## src/rtl/mac_vec.sv

```systemverilog
// mac_vec: pipelined multiply-accumulate over LEN-element vectors.
// Stage 1 registers the product of each accepted sample; stage 2 folds it
// into a saturating accumulator and publishes the result on the last element.
module mac_vec #(
  parameter int DW     = 8,
  parameter int AW     = 20,
  parameter int LEN    = 4,
  parameter int SIGNED = 0
) (
  input  logic          clk,
  input  logic          rst,
  input  logic          clr,
  input  logic          in_valid,
  input  logic [DW-1:0] din0,
  input  logic [DW-1:0] din1,
  output logic [AW-1:0] dout,
  output logic          out_valid,
  output logic          ovf
);

  localparam int            CW       = (LEN > 1) ? $clog2(LEN) : 1;
  localparam logic [CW-1:0] CNT_LAST = CW'(LEN - 1);

  logic [CW-1:0]   count_q, count_d;
  logic [2*DW-1:0] a_ext, b_ext, prod_d, p_q;
  logic            p_valid_q, p_first_q, p_last_q;
  logic [AW:0]     p_ext, acc_ext, sum;
  logic [AW-1:0]   acc_q, acc_d, dout_q;
  logic            clamp_d, run_ovf_q, ovf_q, out_valid_q;

  // Stage 1 next-state: operands widened to 2*DW so the low half of the
  // product is correct for both signed and unsigned interpretation.
  always_comb begin
    a_ext   = (SIGNED != 0) ? {{DW{din0[DW-1]}}, din0} : {{DW{1'b0}}, din0};
    b_ext   = (SIGNED != 0) ? {{DW{din1[DW-1]}}, din1} : {{DW{1'b0}}, din1};
    prod_d  = a_ext * b_ext;
    count_d = (count_q == CNT_LAST) ? '0 : count_q + 1'b1;
  end

  // Stage 2 next-state: one guard bit above AW detects overflow of the sum.
  always_comb begin
    p_ext   = (SIGNED != 0) ? {{(AW+1-2*DW){p_q[2*DW-1]}}, p_q}
                            : {{(AW+1-2*DW){1'b0}}, p_q};
    acc_ext = (SIGNED != 0) ? {acc_q[AW-1], acc_q} : {1'b0, acc_q};
    sum     = acc_ext + p_ext;
    clamp_d = 1'b0;
    acc_d   = sum[AW-1:0];
    if (p_first_q) begin
      acc_d = p_ext[AW-1:0];
    end else if (SIGNED != 0) begin
      if (sum[AW] != sum[AW-1]) begin
        clamp_d = 1'b1;
        acc_d   = sum[AW] ? {1'b1, {(AW-1){1'b0}}} : {1'b0, {(AW-1){1'b1}}};
      end
    end else if (sum[AW]) begin
      clamp_d = 1'b1;
      acc_d   = '1;
    end
  end

  // Pipeline registers; clr flushes the vector in progress but keeps dout/ovf.
  always_ff @(posedge clk or negedge rst) begin
    if (!rst) begin
      count_q     <= '0;
      p_q         <= '0;
      p_valid_q   <= 1'b0;
      p_first_q   <= 1'b0;
      p_last_q    <= 1'b0;
      acc_q       <= '0;
      run_ovf_q   <= 1'b0;
      dout_q      <= '0;
      ovf_q       <= 1'b0;
      out_valid_q <= 1'b0;
    end else begin
      out_valid_q <= 1'b0;
      if (clr) begin
        count_q   <= '0;
        p_valid_q <= 1'b0;
        acc_q     <= '0;
        run_ovf_q <= 1'b0;
      end else begin
        if (in_valid) begin
          p_q       <= prod_d;
          p_valid_q <= 1'b1;
          p_first_q <= (count_q == '0);
          p_last_q  <= (count_q == CNT_LAST);
          count_q   <= count_d;
        end else begin
          p_valid_q <= 1'b0;
        end
        if (p_valid_q) begin
          acc_q <= acc_d;
          if (p_last_q) begin
            dout_q      <= acc_d;
            ovf_q       <= run_ovf_q | clamp_d;
            out_valid_q <= 1'b1;
            run_ovf_q   <= 1'b0;
          end else begin
            run_ovf_q <= run_ovf_q | clamp_d;
          end
        end
      end
    end
  end

  assign dout      = dout_q;
  assign out_valid = out_valid_q;
  assign ovf       = ovf_q;

endmodule

```

## config.mk

```make
export PLATFORM = asap7
export DESIGN_NAME = mac_vec
export DESIGN_NICKNAME = d
export VERILOG_FILES = /design/src/rtl/mac_vec.sv
export SDC_FILE = /design/constraint.sdc
export NUM_CORES = 1
export LEC_CHECK = 0
export BUFFER_PORTS_ARGS = -buffer_cell BUFx2_ASAP7_75t_R
export CAP_MARGIN = 20
export CORE_ASPECT_RATIO = 1.25
export CORE_MARGIN = 2
export CORE_UTILIZATION = 56
export CORNER = WC
export DETAILED_ROUTE_END_ITERATION = 6
export HOLD_SLACK_MARGIN = 5.0
export PLACE_DENSITY = 0.9
export SYNTH_ARGS = -nofsm -noshare
export SYNTH_HDL_FRONTEND = slang
export SYNTH_SLANG_ARGS = --single-unit
```

## constraint.sdc

```tcl
# times in ps, capacitances in fF
create_clock -name clk -period 1190 [get_ports clk]
set_clock_uncertainty 15 [all_clocks]
set_input_delay 178.5 -clock clk [delete_from_list [all_inputs] [get_ports clk]]
set_output_delay 178.5 -clock clk [all_outputs]
set_load 3 [all_outputs]
```

# Yosys cells after proc, flatten, opt, wreduce, memory -nomap -nowiden
# Cells that the tools add are included.
# op_classes
bitwise	2
mul	1
n_eq_ne	1
muxes	17
n_addsub	2
n_reduce_logical	5
# op_table
cell	n
$mux W20	4
$add A20 B16 Y21	1
$mul A8 B8 Y16	1
$mux W1	10
$mux W2	3
$reduce_bool A2 Y1	2
$reduce_and A3 Y1	1
$add A2 B1 Y2 const B	1
$eq A2 B2 Y1 const B	1
$logic_not A2 Y1	1
$reduce_and A2 Y1	1
$not A1 Y1	1
$or A1 B1 Y1	1
# totals
wordCells	38
reg_bits	64
out_inout_bits	22

# Logic depth before layout (Yosys ltp)
# Gate-level depths: netlist of the first run.
# logic_depth
word_depth	7
depth_mapped	20
depth_no_buf	18

# Least setup slack after synthesis of the first run
# Ideal clock, no wire load.
# synth_timing
path_kind	in2reg
startpoint	input din1[7]
endpoint	register p_q[14]
path_buffers	1
cell_stages	18
path_slack_ps	30.8
arrival_ps	1109.4
path_cell_list	BUFx2 -> AND2x2 -> FAx1 -> INVx1 -> FAx1 -> INVx1 -> FAx1 -> INVx1 -> FAx1 -> OA211x2 -> AO21x1 -> OA21x2 -> OR3x1 -> OA211x2 -> MAJx2 -> MAJx2 -> XNOR2x2 -> AO21x1
# synth_via
elab_chain_len	1
# synth_rtl
item	line_no	source
start, declared	15	input logic [DW-1:0] din1,
$mul A8 B8 Y16	36	prod_d = a_ext * b_ext;
end signal, assigned	83	p_q <= prod_d;
end, declared	25	logic [2*DW-1:0] a_ext, b_ext, prod_d, p_q;
# Every way passes these cells.
# A chain may end at the register's enable or synchronous reset.

# Worst setup path after layout of the first run
# layout_timing
startpoint	input din0[3]
endpoint	register p_q[14]
# layout_via
elab_chain_len	1
# layout_rtl
item	line_no	source
start, declared	14	input logic [DW-1:0] din0,
$mul A8 B8 Y16	36	
# Every way passes these cells.

==> results of run 1 <==
## worst max path at each step
stage	from	end	slack (ps)	cells after the start
global route	din0[3]	p_q[14]$_DFFE_PN0P_	64	18
finish	din0[3]	p_q[14]$_DFFE_PN0P_	107	18
global placement	din1[5]	p_q[14]$_DFFE_PN0P_	37	18
CTS	din0[3]	p_q[14]$_DFFE_PN0P_	112	18
floorplan	din1[7]	p_q[14]$_DFFE_PN0P_	31	18
detailed placement	din0[3]	p_q[14]$_DFFE_PN0P_	14	18
## power by group through the flow
stage	Clock, mW	Combinational [mW]	Sequential, mW
6_report	0.0398	0.191	0.0738
5_1_grt	0.0414	0.201	0.0749
4_1_cts	0.0400	0.192	0.0736
3_5_place_dp	0	0.191	0.0746
3_3_place_gp	0	0.188	0.0741
2_1_floorplan	0	0.176	0.0682
## registers in the layout, summed over array words and instances, names as in the netlist
register,cells
acc_q,20
dout,20
p_q,16
count_q,2
out_valid,1
ovf,1
p_first_q,1
p_last_q,1
p_valid_q,1
run_ovf_q,1
## layout by cell type (no fill, tap or decap), drive strengths merged
cell / instances
INV: 94
AND2: 81
BUF: 72
DFFASRHQN: 64
TIEHI: 64
XNOR2: 43
FA: 37
AO21: 35
NAND2: 33
XOR2: 29
OA21: 29
OR2: 26
MAJ: 24
OR3: 23
AND3: 21
NOR2: 21
OAI21: 18
AOI21: 15
AO221: 15
OA211: 14
OR4: 6
AO32: 6
OA22: 4
AND4: 3
OA222: 2
AO22: 2
AO211: 2
OR5: 2
NAND3: 2
AO31: 1
OA221: 1
OA33: 1
AO33: 1
AOI211: 1
OA31: 1
AND5: 1
OAI22: 1
## final cells by class
type | count | area share [%]
tap | 104 | 3.045
inverter | 93 | 4.084
clock inverter | 1 | 0.07320
timing repair buffer | 57 | 4.187
tie | 64 | 2.811
multi-input combinational | 501 | 59.54
clock buffer | 15 | 1.903
sequential | 64 | 24.36
## kinds of logic (layout without fill, tap and decap cells)
logic type | after synthesis | after routing
adders and majority gates | 61 | 61
buffers and inverters | 143 | 166
other | 1 | 64
DFF | 64 | 64
AOI/OAI and AO/OA | 149 | 149
xor gates and xnor gates | 72 | 72
and+or+nand+nor | 219 | 219
## metal layers
layer	global-route usage, %	vias to the layer above	part of all wire, %
M7	0	-	0
M6	0	0	0
M5	1.962	0	2.3
M4	1.252	35	8.5
M3	15.61	334	54
M2	14.50	3502	35
M1	-	2340	-
==> flow_summary.json, run 1 <==
{
  "cts.sinks": 64,
  "yosys_warnings": 1,
  "die-area_um2": 282.6,
  "timing.hold.ws_ps": 66.84,
  "seqPwrFrac_pct": 24.2,
  "finalSetupViolations": 0,
  "syn_area_um2": 91.62,
  "utilization_pct": 62.55,
  "start_util_pct": 57.55,
  "post-place-ws_ps": 13.95,
  "yosys.area.top_type": "DFFASRHQNx1",
  "place_hpwl_um": 1280,
  "ys_async_sr_fraction_pct": 100.0,
  "drt-wirelength-per-cell_um": 1.775,
  "timing.fmax_mhz": 923.0,
  "placed_area_um2": 97.63,
  "worstMarginPinSlew_ps": 234.7,
  "clkPwrFrac_pct": 13.0,
  "crit_top_cell": "FAx1",
  "wl_m2_um": 562,
  "rrSetupSlack_ps": 336,
  "core_region_area_um2": 159.2,
  "cts.path.max_buffers": 2,
  "yosys-top-cells-area": "DFFASRHQNx1 26%, FAx1 8.2%, AND2x2 7.6%, XNOR2x2 7.5%, XOR2x2 5.1%",
  "reg2reg_depth": 12,
  "min-delay-start": "dout[1]$_DFFE_PN0P_",
  "grt_max_degree": 37,
  "post-route-drc-count": 0,
  "wl_m3_um": 860,
  "hold_path_class": "reg2reg",
  "grt_overflow": 0,
  "maxCapViolations": 0,
  "fp.dieH_um": 18.30,
  "rsz0062_at_grt": "false",
  "drt-pass1-iter-count": 4,
  "synth_flop_cell": "DFFASRHQNx1",
  "p_int_uw": 186.2,
  "critPathBufInv": 4,
  "max_stage_delay_ps": 143,
  "grt_usage_pct": 6.927,
  "drive_gt1_share_pct": 42.14,
  "start_kind": "input pin",
  "drtAntennaViolNets": 0,
  "post_cts_resized": 0,
  "syn_inst": 709,
  "hold_depth": 1,
  "worstPathCellList": "BUFx2 -> AND2x2 -> FAx1 -> INVx1 -> FAx1 -> INVx1 -> FAx1 -> INVx1 -> FAx1 -> OA211x2 -> AO21x1 -> OA21x2 -> OR3x1 -> OA211x2 -> MAJx2 -> MAJx2 -> XNOR2x2 -> AO21x1",
  "syn_to_final_growth_pct": 8.704,
  "synthSimpleGateAreaFrac_pct": 21.47,
  "cp-end-kind": "flop",
  "finalWorstSetupSlack_ps": 106.6,
  "seq_area_frac_synth_pct": 26.48,
  "place_inst": 883,
  "peakVddDrop_uv": 922.6,
  "die_x_um": 15.44,
  "clk_latency_ps": 91,
  "grt_pass1_vias": 5897,
  "synth_xor_area_share_pct": 12.60,
  "grt_pass1_wl_um": 2696,
  "synth_most_common_cell": "INVx1",
  "rows": 52,
  "tritoncts": "done",
  "combinationalPowerShare_pct": 62.8,
  "synth_top_area_share_pct": 26.48,
  "synth_area_per_cell_um2": 0.1292,
  "routed_wl_um": 1596,
  "via_per_inst": 6.909,
  "tns_ps": 0,
  "synth_common_cells": "93 x INVx1, 80 x AND2x2, 64 x DFFASRHQNx1, 43 x XNOR2x2, 42 x BUFx2",
  "crit_required_ps": 1234,
  "cp_top_family": "adder cells",
  "slew_viol_final": 0,
  "leakage_nw": 981.9,
  "synth.distinct_cells": 44,
  "nFillCells": 780,
  "fin_area_um2": 99.60,
  "rr_startpoint": "p_q[1]$_DFFE_PN0P_",
  "slew-limit-headroom_pct": 26.65,
  "path_max_fanout": 8,
  "synthAdderAreaFrac_pct": 11.68,
  "hold_violations": 0,
  "finalNetCount": 847,
  "switching_share_pct": 38.65,
  "numPortBuffers": 41,
  "status": "complete, no violations",
  "final.period_utilization_pct": 91.05,
  "multi_input_area_um2": 59.30,
  "clk_pin_slew_ps": 31,
  "synth_comb_area_leader": "simple AND/OR/NAND/NOR gates",
  "synth_compound_area_share_pct": 18.97,
  "hold_path_end": "dout[1]$_DFFE_PN0P_",
  "cts-buffers-inserted": 9,
  "power_density_nw_per_um2": 3064,
  "drt_iter0_drc": 216,
  "synth-seq-cells": 64,
  "p_total_uw": 305.1,
  "crit_slowest_cell": "FAx1",
  "regArea_um2": 24.26,
  "switching_power_uw": 117.9,
  "diodes": 0,
  "io_pins": 42,
  "cts_root_buf": "BUFx4",
  "cts_setup_buffers": 0,
  "vias": 6211,
  "instances_no_fill": 899,
  "period_minus_slack_ps": 1083,
  "cts_max_level": 3,
  "worstReg2RegEnd": "acc_q[8]$_DFFE_PN0P_",
  "holdBufCountCts": 0,
  "place_congestion": 0.5874,
  "dr_wl_m4_um": 136,
  "critPathArrivalTime_ps": 1127,
  "worstSetupPathType": "in2reg"
}
Power figures use the tool's default switching activity.
==> run 2: changes to the inputs <==
PLACE_DENSITY = 0.79   (was 0.9)
==> flow_summary.json, run 2 (synthesized netlist as in run 1, its figures left out) <==
{
  "routed_wl_um": 1651,
  "drt-pass1-iter-count": 4,
  "nFillCells": 831,
  "final.period_utilization_pct": 90.10,
  "tns_ps": 0,
  "grt_overflow": 0,
  "place_congestion": 0.5458,
  "holdBufCountCts": 0,
  "syn_to_final_growth_pct": 8.688,
  "cts.sinks": 64,
  "worstSetupPathType": "in2reg",
  "critPathArrivalTime_ps": 1118,
  "clk_latency_ps": 92,
  "post-route-drc-count": 0,
  "drt-wirelength-per-cell_um": 1.832,
  "die_x_um": 15.44,
  "grt_usage_pct": 7.123,
  "leakage_nw": 980.8,
  "drtAntennaViolNets": 0,
  "cp-end-kind": "flop",
  "max_stage_delay_ps": 142,
  "hold_violations": 0,
  "cts_root_buf": "BUFx4",
  "place_hpwl_um": 1317,
  "hold_depth": 1,
  "grt_pass1_vias": 5835,
  "rsz0062_at_grt": "false",
  "reg2reg_depth": 12,
  "instances_no_fill": 901,
  "cts_max_level": 3,
  "fp.dieH_um": 18.30,
  "timing.fmax_mhz": 932.7,
  "cts_setup_buffers": 0,
  "status": "complete, no violations",
  "post_cts_resized": 0,
  "power_density_nw_per_um2": 3045,
  "numPortBuffers": 41,
  "slew-limit-headroom_pct": 31.50,
  "place_inst": 885,
  "period_minus_slack_ps": 1072,
  "crit_top_cell": "FAx1",
  "worstPathCellList": "BUFx2 -> AND2x2 -> FAx1 -> INVx1 -> FAx1 -> INVx1 -> FAx1 -> INVx1 -> FAx1 -> OA211x2 -> AO21x1 -> OA21x2 -> OR3x1 -> OA211x2 -> MAJx2 -> MAJx2 -> XNOR2x2 -> AO21x1",
  "cts.path.max_buffers": 2,
  "path_max_fanout": 8,
  "crit_required_ps": 1236,
  "start_kind": "input pin",
  "finalNetCount": 849,
  "m4_usage_pct": 1.651,
  "vias": 6184,
  "grt_max_degree": 42,
  "cts-buffers-inserted": 9,
  "clk_pin_slew_ps": 30,
  "diodes": 0,
  "grt_util_m3_pct": 16.29,
  "peakVddDrop_uv": 915.4,
  "drive_gt1_share_pct": 42.28,
  "most-common-layout-cells": "93 x INVx1, 80 x AND2x2, 64 x DFFASRHQNx1, 64 x TIEHIx1, 61 x BUFx2",
  "hold_path_class": "reg2reg",
  "via_per_inst": 6.863,
  "tritoncts": "done",
  "core_region_area_um2": 159.2,
  "rrSetupSlack_ps": 338,
  "worstMarginPinSlew_ps": 219.2,
  "io_pins": 42,
  "slew_viol_final": 0,
  "start_util_pct": 57.55,
  "layout_commonest_cell": "INVx1",
  "busiest_layer": "M3",
  "maxCapViolations": 0,
  "crit_slowest_cell": "FAx1",
  "die-area_um2": 282.6,
  "drt_iter0_drc": 166,
  "rows": 52,
  "use_m2_pct": 14.67,
  "finalSetupViolations": 0,
  "grt_pass1_wl_um": 2755
}
run 2: cell types whose count changed in the layout (fill, tap and decap cells not counted), sizes merged:
cell / previous run / this run
BUF: 72 / 74
run 2: layout make-up:
cell class                 count  area, µm²  share of cell area, %
sequential                    64      24.26                  24.36
timing repair buffer          59      4.316                  4.334
clock buffer                  15      1.720                  1.728
inverter                      93      4.068                  4.085
tap                          104      3.033                  3.045
clock inverter                 1    0.08748                0.08785
tie                           64      2.799                  2.811
multi-input combinational    501      59.30                  59.55
run 2: layer usage:
layer	part of all wire, %	wire length (µm)
M2	34	565
M3	56	919
M4	8.5	141
M5	1.5	24
M6	0	0
M7	0	0
run 2: through the flow:
stage	cell area, µm²	utilization [%]	power, mW	hold WS [ps]	setup slack [ps]
final	99.58	62.55	0.3033	67.27	117.8
after global routing	99.58	62.55	0.3159	71.37	65.91
after CTS	99.58	62.55	0.3038	67.72	114.3
after detailed placement	97.77	61.41	0.2665	67.98	14.83
after global placement	97.77	61.41	0.2628	66.96	40.75
after floorplan	94.38	-	0.2442	63.85	30.78
run 2: where the power goes:
group	switching [mW]	total [mW]	internal [mW]	leakage, nW
Clock	0.0172	0.0377	0.0205	30.9
Sequential	0.0160	0.0732	0.0570	142
Combinational	0.0853	0.192	0.106	808
run 2: path summary, 6_finish.rpt:
path	startpoint	end
max reg2reg	p_q[1]$_DFFE_PN0P_	acc_q[8]$_DFFE_PN0P_
max	din0[3]	p_q[14]$_DFFE_PN0P_
max in group asynchronous	rst	dout[19]$_DFFE_PN0P_
min reg2reg	dout[2]$_DFFE_PN0P_	dout[2]$_DFFE_PN0P_
min	dout[2]$_DFFE_PN0P_	dout[2]$_DFFE_PN0P_
min in group asynchronous	rst	acc_q[17]$_DFFE_PN0P_
run 2: critical path: cells and delay by family:
| family | cells | cell delay [ps] |
|---|---|---|
| buf+inv | 4 | 122 |
| xor+xnor | 1 | 42 |
| simple gates | 2 | 86 |
| fa+ha+maj | 6 | 453 |
| compound gates | 5 | 234 |
==> run 3: changes to the inputs <==
clock period = 960 ps   (was 1190 ps; I/O delays follow)
==> flow_summary.json, run 3 (synthesized netlist as in run 1, its figures left out) <==
{
  "drt-pass1-iter-count": 4,
  "rr_startpoint": "p_q[1]$_DFFE_PN0P_",
  "grt_pass1_vias": 6198,
  "worstReg2RegEnd": "acc_q[8]$_DFFE_PN0P_",
  "clk_pin_slew_ps": 32,
  "drive_gt1_share_pct": 46.51,
  "peakVddDrop_uv": 1148,
  "holdBufCountCts": 0,
  "cts.sinks": 64,
  "grt_max_degree": 37,
  "fp.dieH_um": 18.30,
  "drt_iter0_drc": 210,
  "placed_area_um2": 103.0,
  "drt-wirelength-per-cell_um": 1.763,
  "critPathArrivalTime_ps": 986,
  "wl_m3_um": 969,
  "status": "complete, no violations",
  "power_density_nw_per_um2": 3688,
  "leakage_nw": 1110,
  "place_congestion": 0.5835,
  "cts_max_level": 3,
  "start_kind": "input pin",
  "wl_m2_um": 560,
  "timing.fmax_mhz": 1064,
  "cts_root_buf": "BUFx4",
  "worstSetupPathType": "in2reg",
  "core_region_area_um2": 159.2,
  "syn_to_final_growth_pct": 16.33,
  "max_stage_delay_ps": 86,
  "dr_wl_m4_um": 129,
  "nFillCells": 768,
  "worstPathCellList": "BUFx6f -> AND2x4 -> AND2x4 -> FAx1 -> XOR2x2 -> FAx1 -> INVx1 -> FAx1 -> INVx1 -> FAx1 -> MAJx2 -> OA221x2 -> OA21x2 -> OR3x1 -> OA211x2 -> MAJx2 -> MAJx2 -> XNOR2x2 -> AO21x1",
  "diodes": 0,
  "tns_ps": 0,
  "die_x_um": 15.44,
  "grt_usage_pct": 7.331,
  "numPortBuffers": 41,
  "place_hpwl_um": 1390,
  "final.period_utilization_pct": 97.87,
  "reg2reg_depth": 12,
  "via_per_inst": 6.656,
  "grt_pass1_wl_um": 2829,
  "critPathLaunch": "din0[1]",
  "utilization_pct": 66.94,
  "rrSetupSlack_ps": 107,
  "worstMarginPinSlew_ps": 220.6,
  "most-common-layout-cells": "99 x BUFx2, 93 x INVx1, 65 x AND2x2",
  "crit_slowest_cell": "FAx1",
  "post-route-drc-count": 0,
  "rsz0062_at_grt": "true",
  "crit_required_ps": 1006,
  "cts-buffers-inserted": 9,
  "cp-end-kind": "flop",
  "rows": 52,
  "grt_overflow": 0,
  "routed_wl_um": 1700,
  "maxCapViolations": 0,
  "multi_input_area_um2": 60.17,
  "drtAntennaViolNets": 0,
  "cts.path.max_buffers": 2,
  "place_inst": 946,
  "hold_violations": 0,
  "hold_path_class": "in2async",
  "clk_latency_ps": 93,
  "p_total_uw": 393.1,
  "die-area_um2": 282.6,
  "finalNetCount": 912,
  "layout_commonest_cell": "BUFx2",
  "vias": 6416,
  "start_util_pct": 57.55,
  "io_pins": 42,
  "fin_area_um2": 106.6,
  "finalSetupViolations": 0,
  "regArea_um2": 24.26,
  "tritoncts": "done",
  "path_max_fanout": 6,
  "slew_viol_final": 0,
  "slew-limit-headroom_pct": 31.07,
  "period_minus_slack_ps": 939.5,
  "crit_top_cell": "FAx1",
  "instances_no_fill": 964
}
==> run 3: repair_timing <==
item / in CTS / in global routing
resized for setup: 14 / 35
setup buffers: 6 / 3
pin swaps: 21 / 36
endpoints found under the setup margin: 1 / 2
==> run 3: area by class of cell <==
| type | count | share of cell area [%] |
|---|---|---|
| Inverter | 93 | 3.817 |
| Multi-Input combinational cell | 501 | 56.46 |
| Sequential cell | 64 | 22.76 |
| Tie cell | 64 | 2.627 |
| Clock inverter | 4 | 0.3010 |
| Tap cell | 104 | 2.845 |
| Timing Repair Buffer | 122 | 9.836 |
| Clock buffer | 12 | 1.354 |
==> run 3: layer usage <==
| metal | share of wire [%] | vias to the layer above | GRT usage, % |
|---|---|---|---|
| M4 | 7.6 | 43 | 1.472 |
| M2 | 33 | 3591 | 14.53 |
| M5 | 2.4 | 0 | 1.990 |
| M1 | - | 2469 | - |
| M7 | 0 | - | 0 |
| M6 | 0 | 0 | 0 |
| M3 | 57 | 313 | 17.14 |
==> run 3: per-stage QoR <==
step                      setup WS [ps]  hold WS (ps)
after detailed placement         -154.9         68.10
after CTS                         1.481         57.98
final                             20.47         54.46
after global placement           -124.3         66.88
after global routing            -0.8812         53.34
after floorplan                  -142.9         63.85
==> run 3: how the worst max path moves through the flow <==
stage,slack (ps),cells past startpoint,endpoint
5_1_grt,-0.9,19,p_q[14]$_DFFE_PN0P_
3_3_place_gp,-124,18,p_q[14]$_DFFE_PN0P_
3_5_place_dp,-155,18,p_q[14]$_DFFE_PN0P_
2_1_floorplan,-143,18,p_q[14]$_DFFE_PN0P_
4_1_cts,1,20,p_q[14]$_DFFE_PN0P_
6_report,20,19,p_q[14]$_DFFE_PN0P_
==> run 3: power by group <==
part / switching, mW / internal, mW / total, mW
clock network: 0.0225 / 0.0228 / 0.0453
logic: 0.109 / 0.146 / 0.256
registers: 0.0207 / 0.0707 / 0.0915
total: 0.152 / 0.240 / 0.393
==> run 3: critical path, delay by kind of cell <==
| family | cells | cell delay [ps] |
|---|---|---|
| compound gates | 4 | 180 |
| fa+ha+maj | 7 | 364 |
| buf+inv | 3 | 80 |
| xor+xnor | 2 | 113 |
| simple gates | 3 | 103 |
